File: src/rtl/alu_rr_arbiter.sv
// Two-requester round-robin front end for a shared add/shift-left ALU.
// One operation in flight at a time: IDLE (grant) -> EXEC (compute) -> RESP (hold result).
module alu_rr_arbiter #(
   parameter int   WIDTH  = 8,
   parameter logic OP_SHL = 1'b1
) (
   input  logic             clk,
   input  logic             rst,
   input  logic             req0_valid,
   input  logic [WIDTH-1:0] req0_in1,
   input  logic [WIDTH-1:0] req0_in2,
   input  logic             req0_op,
   output logic             req0_ready,
   input  logic             req1_valid,
   input  logic [WIDTH-1:0] req1_in1,
   input  logic [WIDTH-1:0] req1_in2,
   input  logic             req1_op,
   output logic             req1_ready,
   output logic             rsp_valid,
   input  logic             rsp_ready,
   output logic [WIDTH-1:0] rsp_result,
   output logic             rsp_id,
   output logic             busy
);

   typedef enum logic [1:0] {IDLE, EXEC, RESP} state_t;

   localparam logic [WIDTH-1:0] SHIFT_LIMIT = WIDTH'(WIDTH);

   state_t           state_q, state_d;
   logic             prio_q, prio_d;
   logic [WIDTH-1:0] in1_q, in1_d;
   logic [WIDTH-1:0] in2_q, in2_d;
   logic             op_q, op_d;
   logic             id_q, id_d;
   logic             rsp_valid_q, rsp_valid_d;
   logic [WIDTH-1:0] rsp_result_q, rsp_result_d;
   logic             rsp_id_q, rsp_id_d;

   logic             grant;
   logic [WIDTH-1:0] alu_result;

   // A lone valid requester always wins; prio only breaks ties.
   always_comb begin
      if (req0_valid && req1_valid) grant = prio_q;
      else                          grant = req1_valid;
   end

   assign req0_ready = (state_q == IDLE) && !grant && req0_valid;
   assign req1_ready = (state_q == IDLE) &&  grant && req1_valid;

   // Shift amounts at or beyond WIDTH flush to zero; the full in2 value is compared.
   always_comb begin
      if (op_q == OP_SHL) alu_result = (in2_q >= SHIFT_LIMIT) ? '0 : (in1_q << in2_q);
      else                alu_result = in1_q + in2_q;
   end

   always_comb begin
      // NOTE: every _d defaults to its _q first so no branch can leave a latch behind.
      state_d      = state_q;
      prio_d       = prio_q;
      in1_d        = in1_q;
      in2_d        = in2_q;
      op_d         = op_q;
      id_d         = id_q;
      rsp_valid_d  = rsp_valid_q;
      rsp_result_d = rsp_result_q;
      rsp_id_d     = rsp_id_q;
      case (state_q)
         IDLE: begin
            if (req0_ready || req1_ready) begin
               in1_d   = grant ? req1_in1 : req0_in1;
               in2_d   = grant ? req1_in2 : req0_in2;
               op_d    = grant ? req1_op  : req0_op;
               id_d    = grant;
               state_d = EXEC;
            end
         end
         EXEC: begin
            rsp_result_d = alu_result;
            rsp_id_d     = id_q;
            rsp_valid_d  = 1'b1;
            state_d      = RESP;
         end
         RESP: begin
            if (rsp_valid_q && rsp_ready) begin
               rsp_valid_d = 1'b0;
               prio_d      = ~id_q;
               state_d     = IDLE;
            end
         end
         default: state_d = IDLE;
      endcase
   end

   always_ff @(posedge clk) begin
      // NOTE: sequential state uses non-blocking assignments so all flops update together.
      if (rst) begin
         state_q      <= IDLE;
         prio_q       <= 1'b0;
         in1_q        <= '0;
         in2_q        <= '0;
         op_q         <= 1'b0;
         id_q         <= 1'b0;
         rsp_valid_q  <= 1'b0;
         rsp_result_q <= '0;
         rsp_id_q     <= 1'b0;
      end else begin
         state_q      <= state_d;
         prio_q       <= prio_d;
         in1_q        <= in1_d;
         in2_q        <= in2_d;
         op_q         <= op_d;
         id_q         <= id_d;
         rsp_valid_q  <= rsp_valid_d;
         rsp_result_q <= rsp_result_d;
         rsp_id_q     <= rsp_id_d;
      end
   end

   assign rsp_valid  = rsp_valid_q;
   assign rsp_result = rsp_result_q;
   assign rsp_id     = rsp_id_q;
   assign busy       = (state_q != IDLE);

endmodule

File: config.mk
export PLATFORM = asap7
export DESIGN_NAME = alu_rr_arbiter
export DESIGN_NICKNAME = d
export VERILOG_FILES = /design/src/rtl/alu_rr_arbiter.sv
export SDC_FILE = /design/constraint.sdc
export NUM_CORES = 1
export LEC_CHECK = 0
export ABC_AREA = 0
export BUFFER_PORTS_ARGS = -buffer_cell BUFx2_ASAP7_75t_R
export CORE_UTILIZATION = 40
export CORNER = BC
export DETAILED_ROUTE_END_ITERATION = 16
export PLACE_DENSITY_LB_ADDON = 0.2
export SETUP_SLACK_MARGIN = 50.0
export SYNTH_ARGS = -nofsm -noshare
export SYNTH_HDL_FRONTEND = slang
export SYNTH_SLANG_ARGS = --single-unit
File: constraint.sdc
# times in ps, capacitances in fF
create_clock -name clk -period 460 [get_ports clk]
set_input_delay 46 -clock clk [delete_from_list [all_inputs] [get_ports clk]]
set_output_delay 46 -clock clk [all_outputs]
set_load 10 [all_outputs]
==> metrics, run 1 <==
largest net degree at the start of global routing 36; WL final 615 microns; pins over their slew limit 0; RSZ-0062 raised after global routing no; Mean Syn Cell Area between 0.1 and 0.15 sq um; setup_tns 0 ps; Syn Nets 312; Filler Cell Count 444; area leader, netlist DFFHQNx1; Synth area leaders DFFHQNx1 (28%), OA211x2 (14%), AO21x1 (9.5%), NAND2x1 (7.1%), AND2x2 (6.8%); Slew HR 37.2%; final worst-path cycle share 59.9%; Yosys warning total 1; Via Count 2480; Final Hold Fails 0; Yosys cell types 27; Yosys reg bits 31; Max Clk Rate ~3600 MHz; Ant. Diodes 0; post-synthesis cell count 272; initial cell density of the core 41.7%; Final Core Density 47.7%; gpl congestion 0.576; H-tree levels 2; Clock Latency Late Sink 38 ps; CP Class reg -> reg; first-pass GRT wire length 1020 microns; first-pass iteration count of the detailed router 4; Port Buffers 51; post-cts sizing count 0; Tmin final 276 ps; Area Growth Syn to Fin 14.4%; TritonCTS clock tree built; register cell area after layout 9.04 sq um; GRT overflow 0; Die Ht 11.0 microns; number of global-route vias before repair around 2300; register area share after synthesis 28.2%; Clock Pin Slew Worst Setup and Hold Paths 25 ps; Synth Cell Area ~32 sq um; hold slack final 14.9 ps; clock sink count 31; core footprint approximately 77 sq um; CP Data Required Time around 490 ps; Max-Cap Viols 0; WL/cell 1.64 microns; fraction of layout cells with a size suffix above 1 50.3%; crit path max fanout 23; total track usage 6.37%; HP Class in -> reg; Multi-input gate area 20.0 sq um; FP Rows 32; post-synth top area share 28.2%; status complete, no violations; PnR worst setup slack 184 ps; final setup vio count 0; IO Pins 52; cts hold-fix bufs 0; CP Capture Type flop; Worst-Margin Slew 201 ps; Pwr Density 10300 nW/um^2; post-CTS setup buffer count 0; peak supply drop 0.00189 V; total chip power 0.378 mW; Routed Antenna Nets 0; crit path DAT roughly 310 ps; full die area 120 sq um; Worst setup SP type flop; # DRC 0; Layout Nets 349; Post-DP HPWL between 400 and 500 microns; Die X 11.0 microns; Setup Skew roughly 2.9 ps; iteration-0 DRC count of the detailed router 105; maximum root-to-sink buffer count 2; pre-CTS setup slack between 150 and 200 ps; clk root buf BUFx2; Pleak 23.0 nW; vias per cell 6.63; total CTS buffers 5
-- stage by stage --
stage	instances	instance area [sq um]
2_1_floorplan	272	32.1
3_3_place_gp	366	35.9
3_5_place_dp	366	35.9
4_1_cts	374	36.7
5_1_grt	374	36.7
6_report	374	36.7
-- cell families (layout without fill, tap and decap cells) --
group,after synthesis,count (layout),synth area share (%)
adder cells (fa/ha/maj),5,5,2.27
XOR/XNOR,12,12,6.00
buffers and inverters,50,88,9.41
AO/OA/AOI/OAI,101,101,34.0
AND/OR/NAND/NOR,73,73,20.2
flip-flops,31,31,28.2
-- final cells by class --
cell class | instances | share of cell area, %
Timing Repair Buffer | 51 | 10.1
Sequential cell | 31 | 24.6
Clock buffer | 6 | 1.63
Tap cell | 64 | 5.09
Multi-Input combinational cell | 191 | 54.6
Clock inverter | 2 | 0.477
Inverter | 29 | 3.46
-- critical path: stages (launching register included) --
cell	delay, ps
DFFHQNx1	88
NOR2x1	23
FAx1	25
MAJx2	28
OA221x2	27
OR2x2	17
XNOR2x2	20
AO221x1	20
AND3x1	18
-- power by group --
| part | internal (mW) | switching, mW | leakage [nW] | total, mW |
|---|---|---|---|---|
| logic | 0.0871 | 0.0725 | 17.4 | 0.160 |
| registers | 0.120 | 0.0248 | 5.00 | 0.145 |
| clock network | 0.0324 | 0.0404 | 0.576 | 0.0728 |
-- final timing paths --
check	from	endpoint	slack, ps	cells past startpoint
min reg2reg	id_q	prio_q	52	1
max	in2_q[0]	rsp_result[6]	184	8
min	rst	state_q[1]	15	2
max reg2reg	in2_q[0]	rsp_result[6]	184	8
-- state kept, by name, summed over array words and instances, names as in the netlist --
name and cells:
rsp_valid 1, op_q 1, in1_q 8, id_q 1, state_q 2, rsp_result 8
rsp_id 1, in2_q 8, prio_q 1
-- cells in the mapped netlist --
cell type / number
MAJx2: 4
OR2x2: 4
OR5x1: 1
AO21x1: 35
OR3x1: 1
AO221x1: 2
INVx1: 29
BUFx6f: 3
OA22x2: 2
AND2x2: 25
OR4x1: 1
OA221x2: 1
DFFHQNx1: 31
XOR2x2: 4
XNOR2x2: 8
AND3x1: 10
NAND2x1: 26
OA21x2: 10
BUFx2: 18
AO221x2: 1
OAI21x1: 3
AOI21x1: 5
AO32x1: 4
OA211x2: 38
AND4x1: 3
NOR2x1: 2
FAx1: 1
-- per-layer routing --
layer | share of wire (%) | wire length (microns) | global-route usage (%) | vias up
M7 | 0 | 0 | 0 | -
M6 | 0 | 0 | 0 | 0
M5 | 2.9 | 18 | 2.31 | 0
M4 | 10 | 64 | 3.02 | 21
M3 | 43 | 266 | 11.1 | 126
M2 | 43 | 264 | 14.9 | 1313
M1 | - | - | - | 1020
-- cell usage in the layout, fill, tap and decap left out, drive strengths merged --
cell type,n
BUF,57
OA211,38
AO21,35
DFFHQN,31
INV,31
NAND2,26
AND2,25
AND3,10
OA21,10
XNOR2,8
AOI21,5
MAJ,4
OR2,4
XOR2,4
AO32,4
OAI21,3
AND4,3
AO221,3
NOR2,2
OA22,2
OA221,1
OR5,1
OR4,1
OR3,1
FA,1
Note: power is estimated with default switching activity, not from simulation.
==> run 2, diff against run 1 <==
- ABC_AREA: 0 -> 1
- clock period: 460 -> 248 ps (I/O delays scaled with it)
==> run 2 against run 1 <==
Compared with the run above:
- register-to-register slack got worse by 120 ps
- sequential share of layout area decreased by 1.9 points
- non-clock buffer count increased by 5
- worst hold slack got worse by 13 ps
- largest cell class unchanged
- highest routed layer unchanged
==> metrics, run 2 <==
TritonCTS clock tree built (unchanged); Worst-Margin Slew 91.3 ps (was 201 ps); post-route insts no fill 409 (was 374); WL final 637 microns (was 615 microns); Syn Nets 337 (was 312); slowest stage cell on the critical path DFFHQNx1 (unchanged); largest stage delay on the critical path 56 ps (was 88 ps); commonest non-fill, non-tap cell in the layout BUFx2 (unchanged); Die X 11.4 microns (was 11.0 microns); most frequent cell after synthesis AOI21x1 (was OA211x2); hold slack final 2.33 ps (was 14.9 ps); ys async rst share 0% (unchanged); number of global-route vias before repair 2385 (was 2259); HP Class in -> reg (unchanged); first-pass GRT wire length 1090 microns (was 1020 microns); post-synth top area share 25.5% (was 28.2%); Pint 0.406 mW (was 0.240 mW); CP Capture Type flop (unchanged); full die area 130 sq um (was 120 sq um); first-pass iteration count of the detailed router 3 (was 4); Port Buffers 51 (unchanged); cts hold-fix bufs 0 (unchanged); most frequent cells in the layout BUFx2 (58), AOI21x1 (33), AO21x1 (32) (was BUFx2 (56), OA211x2 (38), AO21x1 (35)); most frequent cells after synthesis AOI21x1 (33), AO21x1 (32), DFFHQNx1 (31), NAND2x1 (31), INVx1 (29) (was OA211x2 (38), AO21x1 (35), DFFHQNx1 (31), INVx1 (29), NAND2x1 (26)); clk root buf BUFx2 (unchanged); IO Pins 52 (unchanged); # DRC 0 (unchanged); Levels on crit path 8 (unchanged); Via Count 2445 (was 2480); gpl congestion 0.580 (was 0.576); maximum root-to-sink buffer count 2 (unchanged); M3 wire len 288 microns (was 266 microns); post-place instance area 38.9 sq um (was 35.9 sq um); R2R depth 8 (unchanged); Top delay family on crit path simple AND/OR/NAND/NOR gates (was flip-flops); clock sink count 31 (unchanged); largest net degree at the start of global routing 37 (was 36); vias per cell 5.98 (was 6.63); crit path DAT 217 ps (was 307 ps); Yosys cell types 31 (was 27); hold path cells 2 (unchanged); final worst-path cycle share 75.5% (was 59.9%); iteration-0 DRC count of the detailed router 56 (was 105); Post-DP HPWL 525 microns (was 470 microns); Final Hold Fails 0 (unchanged); Max-Cap Viols 0 (unchanged); Comb power frac 44.0% (was 42.3%); Pleak 23.8 nW (was 23.0 nW); Final Core Density 46.4% (was 47.7%); CP Class reg -> reg (unchanged); status complete, no violations (unchanged); Clock Pin Slew Worst Setup and Hold Paths 22 ps (was 25 ps); Layout Nets 380 (was 349); Worst setup SP type flop (unchanged); post-synthesis cell count 297 (was 272); FP Rows 34 (was 32); total track usage 6.28% (was 6.37%); switching pwr 0.277 mW (was 0.138 mW); GRT overflow 0 (unchanged); Clock Latency Late Sink 37 ps (was 38 ps); core footprint 85.8 sq um (was 77.0 sq um); initial cell density of the core 41.3% (was 41.7%); Tmin final 187 ps (was 276 ps); Setup Skew 2.58 ps (was 2.94 ps); total CTS buffers 5 (unchanged); setup_tns 0 ps (unchanged); WL/cell 1.56 microns (was 1.64 microns); worst path bufs/invs 1 (was 0); M2 WL 278 microns (was 264 microns); Yosys warning total 1 (unchanged); Slew HR 71.5% (was 37.2%); CP Data Required Time 277 ps (was 491 ps); crit path cell chain NOR2x2 > FAx1 > INVx1 > NAND3x1 > NOR2x1 > NOR3x1 > OAI21x1 > AOI21x1 (was NOR2x1 > FAx1 > MAJx2 > OA221x2 > OR2x2 > XNOR2x2 > AO221x1 > AND3x1); Max Clk Rate 5340 MHz (was 3630 MHz); peak supply drop 0.00367 V (was 0.00189 V); fraction of layout cells with a size suffix above 1 38.7% (was 50.3%); H-tree levels 2 (unchanged); M4 Wirelength 49 microns (was 64 microns); pins over their slew limit 0 (unchanged); Cells after DPL 400 (was 366); Mean Syn Cell Area 0.119 sq um (was 0.118 sq um); sequential share of power 36.8% (was 38.4%); final setup vio count 0 (unchanged); Synth area leaders DFFHQNx1 (26%), AOI21x1 (11%), AO21x1 (7.9%), NAND2x1 (7.7%), OA211x2 (5.9%) (was DFFHQNx1 (28%), OA211x2 (14%), AO21x1 (9.5%), NAND2x1 (7.1%), AND2x2 (6.8%)); Synth Flop Type DFFHQNx1 (unchanged); Yosys reg bits 31 (unchanged); Pwr Density 17200 nW/um^2 (was 10300 nW/um^2); RSZ-0062 raised after global routing no (unchanged); Final Instance Area 39.8 sq um (was 36.7 sq um); Routed Antenna Nets 0 (unchanged); sw frac 40.5% (was 36.5%); area leader, netlist DFFHQNx1 (unchanged); Area Growth Syn to Fin 12.2% (was 14.4%); Clock power frac 19.2% (was 19.3%); Die Ht 11.4 microns (was 11.0 microns); register area share after synthesis 25.5% (was 28.2%); Ant. Diodes 0 (unchanged); Synth Cell Area 35.4 sq um (was 32.1 sq um); crit path max fanout 4 (was 23)
run 2: path summary, 6_finish.rpt:
check           start            end  slack [ps]
max reg2reg  in1_q[0]  rsp_result[6]          61
max          in1_q[0]  rsp_result[6]          61
min reg2reg      id_q         prio_q          42
min               rst     state_q[1]           2
run 2: per-stage QoR:
step / total power [mW] / worst slack, ps
2_1_floorplan: 0.546 / 59.2
3_3_place_gp: 0.560 / 61.4
4_1_cts: 0.687 / 53.7
5_1_grt: 0.709 / 51.9
3_5_place_dp: 0.561 / 59.6
6_report: 0.683 / 60.7
run 2: cell type report:
type | count | area [sq um]
inverters | 37 | 1.78
fillers | 496 | 46.0
multi-input cells | 209 | 22.1
flip-flops and latches | 31 | 9.04
well taps | 68 | 1.98
clock buffers | 8 | 0.744
repair buffers | 56 | 4.16
run 2: power by group through the flow:
stage               Combinational [mW]  Sequential, mW  Clock [mW]
detailed placement               0.302           0.259           0
global placement                 0.301           0.259           0
floorplan                        0.300           0.245           0
global route                     0.316           0.253       0.140
finish                           0.301           0.251       0.131
CTS                              0.302           0.252       0.133
run 2: kinds of logic (layout without fill, tap and decap cells):
family          after synthesis  after routing  share of synthesized area (%)
fa+ha+maj                     1              1                          0.576
flops                        31             31                           25.5
simple gates                 89             89                           24.1
xor+xnor                      8              8                           3.62
buf+inv                      57            101                           12.2
compound gates              111            111                           34.0
run 2: routing by layer:
metal | vias up | track usage [%] | share of wire [%]
M1 | 1064 | - | -
M3 | 85 | 11.7 | 45
M2 | 1271 | 14.6 | 44
M6 | 0 | 0 | 0
M7 | - | 0 | 0
M5 | 0 | 1.74 | 3.1
M4 | 25 | 2.58 | 7.7
run 2: timing repair:
item	in CTS	in global routing
setup buffers	0	1
resized for setup	0	0
setup endpoints to repair	0	1
run 2: worst reg2reg max path: cells and delay by family, from the launching register on:
| family | cells | stage delay, ps |
|---|---|---|
| fa+ha+maj | 1 | 25 |
| flops | 1 | 56 |
| buf+inv | 1 | 15 |
| simple gates | 4 | 64 |
| compound gates | 2 | 19 |
